<file path="config.mk">
export PLATFORM = ihp-sg13g2
export DESIGN_NAME = divisor_sequencial
export DESIGN_NICKNAME = d
export VERILOG_FILES = /design/src/rtl/divisor_sequencial.sv
export SDC_FILE = /design/constraint.sdc
export NUM_CORES = 1
export LEC_CHECK = 0
export BUFFER_PORTS_ARGS = -buffer_cell sg13g2_buf_2
export CORE_MARGIN = 20
export CORE_UTILIZATION = 55
export DETAILED_ROUTE_END_ITERATION = 12
export HOLD_SLACK_MARGIN = 0.1
export PLACE_DENSITY = 0.82
export SLEW_MARGIN = 20
export SYNTH_ARGS = -nofsm -noshare
export SYNTH_HDL_FRONTEND = slang
export SYNTH_SLANG_ARGS = --single-unit
export TNS_END_PERCENT = 10
</file>
<file path="constraint.sdc">
create_clock -name clk -period 2 [get_ports clk]
set_input_delay 0.1 -clock clk [delete_from_list [all_inputs] [get_ports clk]]
set_output_delay 0.1 -clock clk [all_outputs]
set_load 0.02 [all_outputs]
</file>
<file path="src/rtl/divisor_sequencial.sv">
// Iterative restoring divider: one quotient bit per clock, start/busy/done
// handshake, runtime signed/unsigned mode, registered Q/R/E outputs.
module divisor_sequencial #(
    parameter int WIDTH = 8
) (
    input  logic             clk,
    input  logic             rst,
    input  logic             start,
    input  logic             sinal,
    input  logic [WIDTH-1:0] A,
    input  logic [WIDTH-1:0] B,
    output logic             busy,
    output logic             done,
    output logic [WIDTH-1:0] Q,
    output logic [WIDTH-1:0] R,
    output logic             E
);

    localparam logic [1:0] IDLE = 2'd0;
    localparam logic [1:0] RUN  = 2'd1;
    localparam logic [1:0] FIX  = 2'd2;

    localparam int CW = $clog2(WIDTH + 1);

    logic [1:0]       state;
    logic [CW-1:0]    count;

    // Datapath registers: latched dividend (for the divide-by-zero result),
    // dividend/quotient shift register, divisor magnitude, partial remainder.
    logic [WIDTH-1:0] a_raw;
    logic [WIDTH-1:0] shreg;
    logic [WIDTH-1:0] b_mag;
    logic [WIDTH-1:0] prem;
    logic             neg_q;
    logic             neg_r;
    logic             zero;

    // One restoring step, WIDTH+1 bits wide so the sign of the trial
    // subtraction is visible. Either surviving value is < |B| and fits WIDTH bits.
    logic [WIDTH:0]   shifted;
    logic [WIDTH:0]   diff;

    // Magnitude of an operand; in unsigned mode the value passes through.
    // The most negative value maps onto itself, read as unsigned 2^(WIDTH-1).
    function automatic logic [WIDTH-1:0] magnitude(input logic [WIDTH-1:0] v,
                                                   input logic             s);
        return (s && v[WIDTH-1]) ? (~v + 1'b1) : v;
    endfunction

    // Two's-complement negation when requested; wraps on the most negative value.
    function automatic logic [WIDTH-1:0] apply_sign(input logic [WIDTH-1:0] v,
                                                    input logic             neg);
        return neg ? (~v + 1'b1) : v;
    endfunction

    assign shifted = {prem, shreg[WIDTH-1]};
    assign diff    = shifted - {1'b0, b_mag};
    assign busy    = (state == RUN) || (state == FIX);

    // Control: FSM, step counter and the registered result outputs.
    always_ff @(posedge clk) begin
        if (rst) begin
            state <= IDLE;
            count <= '0;
            done  <= 1'b0;
            Q     <= '0;
            R     <= '0;
            E     <= 1'b0;
        end else begin
            done <= 1'b0;
            case (state)
                IDLE: begin
                    if (start) begin
                        if (B == '0) begin
                            state <= FIX;
                        end else begin
                            state <= RUN;
                            count <= CW'(WIDTH);
                        end
                    end
                end
                RUN: begin
                    count <= count - CW'(1);
                    if (count == CW'(1)) begin
                        state <= FIX;
                    end
                end
                FIX: begin
                    done  <= 1'b1;
                    state <= IDLE;
                    if (zero) begin
                        Q <= '1;
                        R <= a_raw;
                        E <= 1'b1;
                    end else begin
                        Q <= apply_sign(shreg, neg_q);
                        R <= apply_sign(prem, neg_r);
                        E <= 1'b0;
                    end
                end
                default: begin
                    state <= IDLE;
                end
            endcase
        end
    end

    // Datapath: operand capture on an accepted start, then one shift/subtract
    // per RUN cycle. Quotient bits enter shreg from the LSB as dividend bits leave the MSB.
    always_ff @(posedge clk) begin
        case (state)
            IDLE: begin
                if (start) begin
                    a_raw <= A;
                    shreg <= magnitude(A, sinal);
                    b_mag <= magnitude(B, sinal);
                    prem  <= '0;
                    neg_q <= sinal && (A[WIDTH-1] ^ B[WIDTH-1]);
                    neg_r <= sinal && A[WIDTH-1];
                    zero  <= (B == '0);
                end
            end
            RUN: begin
                if (!diff[WIDTH]) begin
                    prem  <= diff[WIDTH-1:0];
                    shreg <= {shreg[WIDTH-2:0], 1'b1};
                end else begin
                    prem  <= shifted[WIDTH-1:0];
                    shreg <= {shreg[WIDTH-2:0], 1'b0};
                end
            end
            default: begin
            end
        endcase
    end

endmodule
</file>
# Word level (Yosys, flattened, before mapping)
# Cells that the tools add are included.
# classes
n_addsub,6
n_eq_ne,6
n_mux,21
n_bitwise,5
reduce_logical,11
# ops
operator,n
2-to-1 mux 8 bit,9
"adder 8 x 1 -> 8 bit, second input constant",4
NOT 8 bit,4
case mux 8 bit (2 select lines),2
subtractor 9 x 8 -> 9 bit,1
logical NOT 8 bit,1
2-to-1 mux 4 bit,2
case mux 4 bit (2 select lines),1
2-to-1 mux 2 bit,3
AND reduction 2 bit,3
"equality test 4 x 1 -> 1 bit, second input constant",1
"inequality test 2 bit, second input constant",2
case mux 2 bit (2 select lines),1
"subtractor 4 x 1 -> 4 bit, second input constant",1
logical AND 1 bit,3
2-to-1 mux 1 bit,3
AND reduction 3 bit,1
"equality test 2 x 1 -> 1 bit, second input constant",1
"equality test 2 bit, second input constant",1
logical NOT 2 bit,1
"inequality test 2 x 1 -> 1 bit, second input constant",1
nonzero test 2 bit,1
logical OR 1 bit,1
XOR 1 bit,1
# word_totals
register_bits,59
in_bits,20
output_inout_bits,19
word_cells,62

# Logic depth before layout (Yosys ltp)
# Gate-level depths: netlist (run 1).
# logic_depth
word_depth,5
ltp_mapped,10
depth_no_buf,7

# Worst setup path before layout (run 1)
# OpenSTA, ideal clock, no wires.
# synth_timing
kind,register to register
from,register shreg[7]
to,register prem[5]
setup_time_ns,0.120
arrival_time_ns,1.289
required_time_ns,1.880
path_slack_ns,0.590
path_stages_with_launch,11
n_path_buf,3
synth_period_minus_slack_ns,1.410
path_cell_list,dfrbpq_1 -> nand2b_1 -> a221oi_1 -> buf_2 -> nor4_2 -> or4_1 -> buf_4 -> a21o_1 -> buf_4 -> or4_1 -> nand3_1
# synth_between
elab_chain_len,3
# synth_rtl
item,line_no,source
start: declaration,31,logic [WIDTH-1:0] shreg;
start signal: assignment,115,"shreg <= magnitude(A, sinal);"
start signal: assignment,126,"shreg <= {shreg[WIDTH-2:0], 1'b1};"
start signal: assignment,129,"shreg <= {shreg[WIDTH-2:0], 1'b0};"
subtractor 9 x 8 -> 9 bit,57,"assign diff = shifted - {1'b0, b_mag};"
2-to-1 mux 8 bit,124,if (!diff[WIDTH]) begin
case mux 8 bit (2 select lines),111,case (state)
end signal: assignment,125,prem <= diff[WIDTH-1:0];
end signal: assignment,128,prem <= shifted[WIDTH-1:0];
end: declaration,33,logic [WIDTH-1:0] prem;
# No other way between the ends.
# A chain may end at the register's enable or synchronous reset.

# Final worst setup path (run 1)
# layout_timing
from,register shreg[7]
to,register prem[4]
# The elaborated chain is that of the path after synthesis.

==> key figures, run 1 <==
Status
  • Outcome: complete, but fails checks
  • Failing checks: max-fanout violations

Clock tree
  • Longest Clk Path Bufs: 2
  • CTS Buf Count: 17
  • Later-pin clock latency in the skew report: ~330 ps
  • Post-CTS Setup Bufs: 0
  • CTS tree: built
  • H-tree Lvls: 4
  • Number of gates resized after CTS: 0
  • Root Driver: buf_4
  • Hold Buf Count CTS: 20
  • Clock Sinks: 59
  • Worst-path clk slew: approximately 30 ps

Global routing
  • Total GRT Usage: 0.0784
  • Global route overflow: 0
  • Vias in the first global route: approximately 3400
  • Initial antenna violation count: 0
  • Largest net degree at the start of global routing: 17
  • First-pass GRT wire length: about 20000 um

Logic synthesis
  • Gate count after technology mapping: 460
  • Cell variety after synth: 34
  • Total number of yosys warnings: 1
  • Largest cells by area after synthesis: dfrbpq_1 (43%), nand2_1 (6.6%), o21ai_1 (6.5%)
  • Mapped Avg Cell Area: 14.6 um2
  • Most frequent cell after synthesis: nand2_1
  • Post-synth top area share: 0.430
  • Ys flop type: dfrbpq_1
  • Seq/Total Area, Yosys: 0.430
  • Mapped Area: just under 7000 um2
  • Yosys reg bits: 59
  • Top cells by count, synth: nand2_1 (61), dfrbpq_1 (59), o21ai_1 (48)
  • Post-synth top area cell: dfrbpq_1

STA
  • Max-fanout violation count: 1
  • Setup TNS: 0 ps
  • Min Hold Slack: around 120 ps
  • Final Hold Viols: 0
  • Final setup fails: 0
  • Worst Tran Pin Value: about 450 ps
  • Rel. slew slack: 0.822
  • Fin Clk Skew: between 3 and 4 ps
  • Crit share post-route: 0.855
  • Peak Freq: between 500 and 600 MHz
  • RSZ-0062 raised after global routing: false
  • Min cycle time layout: 1710 ps
  • Final Max Slew Viols: 0

Detailed routing
  • Post-DRT Antenna Nets: 0
  • First drt pass iteration count: 4
  • DR vias: around 3400
  • DRT Metal2 WL: approximately 6700 um
  • Iteration-0 DRC Markers: 227
  • WL/cell: about 21 um
  • Metal3 wire length: around 5400 um
  • Avg Vias per Cell: approximately 5.7
  • Total length of routed wires: between 10000 and 15000 um
  • Remaining routing DRC violations: 0
  • Routed length on Metal4: between 500 and 600 um

Power and ir drop
  • Leakage: ~270 nW
  • Clock network power share: 0.237
  • Peak supply drop: between 20 and 25 mV
  • Switch share: 0.269
  • Internal power: around 2.9 mW
  • Reg power frac: 0.499
  • P per Cell Area: 490 nW/um2
  • Comb power frac: 0.264
  • P_sw: ~1.1 mW

Finish
  • Design Area, Final: approximately 8100 um2
  • Fraction of layout cells with a size suffix above 1: 0.105
  • # diodes: 0
  • Layout Nets: just over 600
  • Layout Cells excl Fill: a little under 600
  • Area Overhead vs Synth: 21.0%

Worst setup path
  • Critical Path RT: about 2200 ps
  • Setup CP Type: reg2reg
  • CP startpoint kind: flip-flop
  • Crit. End Element: flip-flop
  • CP startpoint: shreg[7]$_DFFE_PP_
  • Critical Path AT: 1920 ps
  • CP Max Fanout: 8
  • FF-to-FF Start: shreg[7]$_DFFE_PP_

Place
  • DP Area: 7400 um2
  • Dpl cells: between 500 and 600
  • Hpwl dp: a little under 10000 um
  • PortBufs: 38
  • Routability Congestion: between 0.5 and 0.6

Floorplan
  • Core Region: between 10000 and 15000 um2
  • Initial Utilization: 0.576
  • Die Span Y: about 150 um
  • Tap Count: 0
  • Ports: 39
  • # rows: 28
  • Die Width: around 150 um
  • Die area: ~23000 um2

Hold path
  • Hold WC Path Type: in2reg
  • Worst Min Path Start: start

Run
  • Max-Cap Viols: 0
==> stage by stage <==
stage	setup WS (ps)	utilization	total power, mW
floorplan	590	-	2.86
global placement	402	0.633	2.97
detailed placement	329	0.633	3.02
CTS	311	0.697	4.01
global route	162	0.697	4.19
finish	289	0.697	3.99
==> state kept, by name, summed over array words and instances (netlist names), 2 cells and up <==
signal	flops
prem	8
count	4
shreg	8
Q	8
R	8
b_mag	8
a_raw	8
state	2
==> cells in the final DEF (no fill, tap or decap), drive strengths merged, types with 19 or more instances in the layout <==
cell         synthesis  final
a21oi               26     26
o21ai               48     48
buf                 35     83
nand2               61     61
inv                 20     25
tiehi                1     59
dfrbpq              59     59
nor3                25     25
dlygate4sd3          0     20
nand2b              19     19
nor2                38     38
xnor2               24     24
==> cell families after synthesis <==
family,after synthesis,synth area share
other cells,1,0.00108
mux,11,0.0297
simple gates,204,0.266
flops,59,0.430
compound gates,95,0.137
xor+xnor,35,0.0755
buf+inv,55,0.0612
==> final timing paths <==
path / end / slack (ps) / cells past startpoint
max: prem[4]$_SDFFCE_PN0P_ / 290 / 7
min: state[1]$_SDFFE_PP0P_ / 120 / 3
max reg2reg: prem[4]$_SDFFCE_PN0P_ / 290 / 7
min reg2reg: a_raw[2]$_DFFE_PP_ / 290 / 2
==> cell type report <==
class	count	area, um2
fill	574	3540
multi-input combinational	345	3420
sequential	59	2890
timing repair buffer	86	876
tie	59	428
clock buffer	17	392
inverter	20	109
clock inverter	5	27.2
==> routing by layer <==
metal,GRT usage,share of wire,vias to the layer above
Metal1,-,-,1804
Metal2,0.198,0.53,1485
Metal3,0.123,0.43,94
Metal4,0.00186,0.041,0
Metal5,0,0,-
==> power by group through the flow <==
stage,registers [mW],logic [mW],clock network [mW]
6_report,1.99,1.05,0.946
5_1_grt,2.01,1.16,1.02
4_1_cts,1.99,1.04,0.969
3_5_place_dp,2.01,1.01,0
3_3_place_gp,2.00,0.969,0
2_1_floorplan,1.93,0.930,0
==> worst max-delay path: stages (launching register included) <==
cell,delay [ps]
dfrbpq_1,210
nand2b_1,100
a221oi_1,390
nor4_2,140
or4_1,270
a21o_1,210
or4_1,240
nand3_1,40
(Power assumes the default switching activity.)
==> run 2, diff against run 1 <==
- CORE_ASPECT_RATIO: not set -> 2
- CTS_BUF_LIST: not set -> sg13g2_buf_8
==> key figures, run 2 (same netlist as run 1, synthesis figures left out) <==
Worst setup path
  • FF-to-FF Start: shreg[7]$_DFFE_PP_
  • Crit. End Element: flip-flop
  • Reg2reg setup slack: 290 ps (about the same)
  • FF-to-FF path depth: 7 (unchanged)
  • Critical Path RT: 2100 ps (-110 ps)
  • CP startpoint kind: flip-flop
  • Setup CP Type: reg2reg
  • R2R Path End: prem[4]$_SDFFCE_PN0P_
  • End of the critical path: prem[4]$_SDFFCE_PN0P_
  • Critical Path AT: 1810 ps (-110 ps)
  • CP startpoint: shreg[7]$_DFFE_PP_
  • CP Max Fanout: 8 (unchanged)

Floorplan
  • Core Region: 11800 um2 (+0.62%)
  • Initial Utilization: 0.572 (-0.00356)
  • # rows: 40 (+43%)
  • Ports: 39 (unchanged)
  • Die Span Y: 196 um (+30%)
  • Die Width: 118 um (-22%)
  • Die area: 23200 um2 (+2.4%)
  • Tap Count: 0 (unchanged)

Run
  • Max-Cap Viols: 0 (unchanged)

Global routing
  • Metal2 usage: 0.254 (+0.0557)
  • Global route overflow: 0 (unchanged)
  • First-pass GRT wire length: 21000 um (+3.7%)
  • GRT Metal4 Usage: 0.00141 (-0.000443)
  • Total GRT Usage: 0.0824 (+0.00391)
  • Initial antenna violation count: 0 (unchanged)
  • GR Util Metal3: 0.0945 (-0.0284)
  • Vias in the first global route: 3175 (-5.3%)
  • Largest net degree at the start of global routing: 17 (unchanged)
  • Grt peak-use layer: Metal2

Detailed routing
  • Total length of routed wires: 13400 um (+6.7%)
  • Remaining routing DRC violations: 0 (unchanged)
  • Post-DRT Antenna Nets: 0 (unchanged)
  • Iteration-0 DRC Markers: 261 (+15%)
  • WL/cell: 23.0 um (+8.4%)
  • Avg Vias per Cell: 6.08 (+6.1%)
  • DR vias: 3536 (+4.5%)
  • First drt pass iteration count: 4 (unchanged)

Place
  • Hpwl dp: 10400 um (+7.5%)
  • Routability Congestion: 0.501 (-0.18%)
  • PortBufs: 38 (unchanged)
  • Dpl cells: 547 (-0.36%)
  • DP Area: 7380 um2 (-0.20%)

Clock tree
  • CTS tree: built
  • Hold Buf Count CTS: 12 (-40%)
  • Longest Clk Path Bufs: 2 (unchanged)
  • Number of gates resized after CTS: 0 (unchanged)
  • Later-pin clock latency in the skew report: 230 ps (-100 ps)
  • H-tree Lvls: 4 (unchanged)
  • Post-CTS Setup Bufs: 0 (unchanged)
  • Clock Sinks: 59 (unchanged)
  • Root Driver: buf_8
  • Worst-path clk slew: 30 ps (about the same)
  • CTS Buf Count: 17 (unchanged)

STA
  • Fin Clk Skew: 5.54 ps (+1.57 ps)
  • Rel. slew slack: 0.837 (+0.0147)
  • Crit share post-route: 0.855 (about the same)
  • Final Hold Viols: 0 (unchanged)
  • Peak Freq: 585 MHz (about the same)
  • Min cycle time layout: 1710 ps (-0.140 ps)
  • Setup TNS: 0 ps (unchanged)
  • RSZ-0062 raised after global routing: false
  • Final setup fails: 0 (unchanged)
  • Final Max Slew Viols: 0 (unchanged)
  • Worst Tran Pin Value: 409 ps (-36.9 ps)
  • Max-fanout violation count: 1 (unchanged)

Finish
  • Fraction of layout cells with a size suffix above 1: 0.107 (+0.00162)
  • # diodes: 0 (unchanged)
  • Commonest non-fill, non-tap cell in the layout: nand2_1
  • Most frequent cells in the layout: nand2_1 (61), dfrbpq_1 (59), tiehi (59)
  • Design Area, Final: 8020 um2 (-1.5%)
  • Area Overhead vs Synth: 19.2%
  • Layout Nets: 599 (-1.5%)
  • Layout Cells excl Fill: 582 (-1.5%)

Power and ir drop
  • Leakage: 280 nW (+4.0%)
  • Peak supply drop: 7.29 mV (-71%)
  • P per Cell Area: 504 nW/um2 (+2.7%)

Status
  • Outcome: complete, but fails checks
  • Failing checks: max-fanout violations

Hold path
  • Hold WC Path Type: in2reg
## run 2: cell types whose count changed in the layout (fill, tap and decap cells not counted)
cell	previous run	this run
buf_8	16	17
dlygate4sd3_1	20	13
buf_1	27	25
buf_4	1	0
## run 2: worst min-delay path by stage
stage / start / endpoint / slack, ps / cells after the start
floorplan: A[7] / shreg[7]$_DFFE_PP_ / 210 / 2
detailed placement: a_raw[2]$_DFFE_PP_ / a_raw[2]$_DFFE_PP_ / 290 / 2
finish: sinal / neg_q$_DFFE_PP_ / 120 / 3
CTS: A[0] / a_raw[0]$_DFFE_PP_ / 100 / 2
global placement: a_raw[2]$_DFFE_PP_ / a_raw[2]$_DFFE_PP_ / 270 / 2
global route: A[0] / a_raw[0]$_DFFE_PP_ / 100 / 2
## run 2: layout make-up
type                       count  area [um2]
sequential                    59        2890
timing repair buffer          77         748
fill                         576        3730
clock buffer                  17         401
inverter                      20         109
multi-input combinational    345        3420
clock inverter                 5        27.2
tie                           59         428
## run 2: power breakdown
| part | internal [mW] | switching (mW) |
|---|---|---|
| clock | 0.624 | 0.343 |
| combinational | 0.452 | 0.620 |
| sequential | 1.85 | 0.153 |
| total | 2.92 | 1.12 |
## run 2: worst max-delay path, stage by stage (launching register included)
cell,delay (ps)
dfrbpq_1,200
nand2b_1,100
a221oi_1,360
nor4_2,130
or4_1,280
a21o_1,220
or4_1,250
nand3_1,40
## run 2: through the flow
| stage | hold slack, ps | power, mW | setup WS, ps | util |
|---|---|---|---|---|
| 2_1_floorplan | 208 | 2.86 | 590 | - |
| 3_3_place_gp | 274 | 3.00 | 405 | 0.628 |
| 3_5_place_dp | 286 | 3.05 | 338 | 0.628 |
| 4_1_cts | 101 | 4.05 | 310 | 0.681 |
| 5_1_grt | 102 | 4.22 | 213 | 0.682 |
| 6_report | 117 | 4.04 | 289 | 0.682 |
## run 2: layer usage
metal | share of wire | vias to the layer above | wire, um
Metal5 | 0 | - | 0
Metal1 | - | 1791 | -
Metal2 | 0.61 | 1602 | 8150
Metal3 | 0.32 | 143 | 4310
Metal4 | 0.069 | 0 | 917
==> run 3, diff against run 2 <==
- ABC_AREA: not set -> 1
- PLACE_DENSITY: 0.82 -> 0.83
==> key figures, run 3 <==
Logic synthesis
  • Largest cells by area after synthesis: dfrbpq_1 (49%), o21ai_1 (7.6%), nand2_1 (7.6%)
  • Seq/Total Area, Yosys: 0.487 (+0.0577)
  • Most frequent cell after synthesis: nand2_1
  • Ys flop type: dfrbpq_1
  • Mapped Avg Cell Area: 14.8 um2 (+1.1%)
  • Total number of yosys warnings: 1 (unchanged)
  • Gate count after technology mapping: 401 (-13%)
  • Top cells by count, synth: nand2_1 (62), dfrbpq_1 (59), o21ai_1 (50)
  • Mapped Area: 5930 um2 (-12%)
  • Yosys reg bits: 59 (unchanged)
  • Post-synth top area cell: dfrbpq_1
  • Cell variety after synth: 25 (-26%)
  • Post-synth top area share: 0.487 (+0.0577)

Floorplan
  • Ports: 39 (unchanged)
  • Die area: 21200 um2 (-8.7%)
  • Die Width: 113 um (-4.0%)
  • Core Region: 10500 um2 (-11%)
  • Initial Utilization: 0.566 (-0.00624)
  • Die Span Y: 187 um (-4.9%)
  • # rows: 38 (-5.0%)
  • Tap Count: 0 (unchanged)

Finish
  • Fraction of layout cells with a size suffix above 1: 0.138 (+0.0318)
  • Sequential cell area: 2890 um2 (unchanged)
  • Fin util: 0.694 (+0.0117)
  • Design Area, Final: 7270 um2 (-9.3%)
  • Most frequent cells in the layout: nand2_1 (62), dfrbpq_1 (59), tiehi (59)
  • Commonest non-fill, non-tap cell in the layout: nand2_1
  • Area Overhead vs Synth: 22.6%
  • # diodes: 0 (unchanged)
  • Multi-input gate area: 2650 um2 (-22%)
  • FILL cells: 514 (-11%)
  • Layout Nets: 552 (-7.8%)

Worst setup path
  • Delay-heaviest family, CP: simple AND/OR/NAND/NOR gates
  • CP startpoint: prem[0]$_SDFFCE_PN0P_
  • CP startpoint kind: flip-flop
  • Slowest-stage cell, CP: dfrbpq_1
  • Worst-path cell chain: inv_4 -> nand2_2 -> a21oi_2 -> nand2_2 -> nand3_1 -> nand2_2 -> nand2_2 -> nand2_2 -> nand2_2 -> nand3_1 -> nand3_1 -> nand3_1 -> nand2_2 -> buf_1 -> a21oi_1 -> o21ai_1 -> nand2_1
  • Critical Path AT: 1810 ps (about the same)
  • FF-to-FF path depth: 17 (+10)
  • Most used cell, CP: nand2_2
  • Reg2reg setup slack: 290 ps (about the same)
  • Crit. End Element: flip-flop
  • Critical Path RT: 2100 ps (about the same)
  • CP Max Fanout: 8 (unchanged)
  • FF-to-FF Start: prem[0]$_SDFFCE_PN0P_
  • Setup CP Type: reg2reg
  • CP peak stage delay: 240 ps (-120 ps)
  • R2R Path End: prem[1]$_SDFFCE_PN0P_
  • Worst path bufs/invs: 2 (+2)

Clock tree
  • Worst-path clk slew: 30 ps (about the same)
  • CTS tree: built
  • Post-CTS Setup Bufs: 0 (unchanged)
  • CTS Buf Count: 17 (unchanged)
  • Root Driver: buf_8
  • H-tree Lvls: 4 (unchanged)
  • Longest Clk Path Bufs: 2 (unchanged)
  • Clock Sinks: 59 (unchanged)
  • Later-pin clock latency in the skew report: 220 ps (about the same)

Global routing
  • Vias in the first global route: 2792 (-12%)
  • Total GRT Usage: 0.0816 (-0.000777)
  • First-pass GRT wire length: 18300 um (-13%)
  • Largest net degree at the start of global routing: 17 (unchanged)
  • Global route overflow: 0 (unchanged)
  • Initial antenna violation count: 0 (unchanged)

STA
  • Worst Tran Pin Value: 320 ps (-89.1 ps)
  • Rel. slew slack: 0.872 (+0.0355)
  • Max-fanout violation count: 1 (unchanged)
  • Final Hold Viols: 0 (unchanged)
  • RSZ-0062 raised after global routing: false
  • Peak Freq: 584 MHz (-0.17%)
  • Setup TNS: 0 ps (unchanged)
  • Fin Clk Skew: 4.60 ps (-0.936 ps)
  • Final setup fails: 0 (unchanged)
  • Final Max Slew Viols: 0 (unchanged)
  • Min cycle time layout: 1710 ps (+2.86 ps)
  • Crit share post-route: 0.857 (+0.00143)

Detailed routing
  • Metal3 wire length: 3980 um (-7.5%)
  • DRT Metal2 WL: 6880 um (-15%)
  • Remaining routing DRC violations: 0 (unchanged)
  • Avg Vias per Cell: 5.68 (-6.4%)
  • DR vias: 3041 (-14%)
  • Routed length on Metal4: 900 um (-1.9%)
  • Post-DRT Antenna Nets: 0 (unchanged)
  • Total length of routed wires: 11800 um (-12%)
  • Iteration-0 DRC Markers: 222 (-15%)
  • First drt pass iteration count: 4 (unchanged)
  • WL/cell: 22.0 um (-4.2%)

Hold path
  • Hold Path Sink: a_raw[4]$_DFFE_PP_
  • Hold WC Path Type: in2reg
  • Worst Min Path Start: A[4]
  • Hold Path Depth: 2 (-1)

Power and ir drop
  • Leakage: 241 nW (-14%)
  • P per Cell Area: 515 nW/um2 (+2.3%)
  • Total power: 3.75 mW (-7.3%)
  • Peak supply drop: 4.71 mV (-35%)

Place
  • DP Area: 6730 um2 (-8.8%)
  • Hpwl dp: 9420 um (-9.2%)
  • PortBufs: 38 (unchanged)
  • Routability Congestion: 0.504 (+0.54%)

Status
  • Failing checks: max-fanout violations
  • Outcome: complete, but fails checks

Run
  • Max-Cap Viols: 0 (unchanged)
-- run 3: final cells by class --
type	instances	area share
Clock inverter	5	0.00374
Sequential cell	59	0.397
Tie cell	59	0.0589
Multi-Input combinational cell	282	0.365
Clock buffer	17	0.0551
Timing Repair Buffer	63	0.0811
Inverter	50	0.0392
-- run 3: worst register-to-register path, delay by kind of cell (launching register included) --
kind,cells,stage delay (ps)
buffers and inverters,2,240
AO/OA/AOI/OAI,3,260
flip-flops,1,240
AND/OR/NAND/NOR,12,870
-- run 3: repair_timing --
action | 4_1_cts | 5_1_grt
hold endpoints to repair | 9 | 1
hold buffers | 6 | 1
gates resized for setup | 0 | 0
-- run 3: routing by layer --
metal,track usage,up-vias,share of wire
Metal5,0,-,0
Metal4,0.00504,0,0.076
Metal3,0.0935,124,0.34
Metal2,0.248,1337,0.59
Metal1,-,1580,-
-- run 3: per-stage QoR --
step,cells,hold WS [ps],setup slack [ps]
2_1_floorplan,459,159,641
3_3_place_gp,506,264,419
5_1_grt,535,113,119
4_1_cts,534,100,285
3_5_place_dp,506,267,298
6_report,535,118,286
-- run 3: worst max path at each step --
stage                             to  slack [ps]  depth (start not counted)
2_1_floorplan     shreg[0]$_DFFE_PP_         640                         16
3_3_place_gp   prem[1]$_SDFFCE_PN0P_         420                         17
3_5_place_dp   prem[1]$_SDFFCE_PN0P_         300                         17
4_1_cts        prem[1]$_SDFFCE_PN0P_         280                         17
5_1_grt        prem[1]$_SDFFCE_PN0P_         120                         17
6_report       prem[1]$_SDFFCE_PN0P_         290                         17
-- run 3: kinds of logic after synthesis --
family                 Yosys count  synth area share
XOR/XNOR                        27            0.0661
flip-flops                      59             0.487
AND/OR/NAND/NOR                143             0.197
AO/OA/AOI/OAI                  110             0.178
buffers and inverters           59            0.0645
multiplexers                     2           0.00612
other                            1           0.00122
-- run 3: power breakdown --
group | switching [mW] | internal [mW]
sequential | 0.135 | 1.86
combinational | 0.491 | 0.300
clock | 0.335 | 0.623
total | 0.961 | 2.79
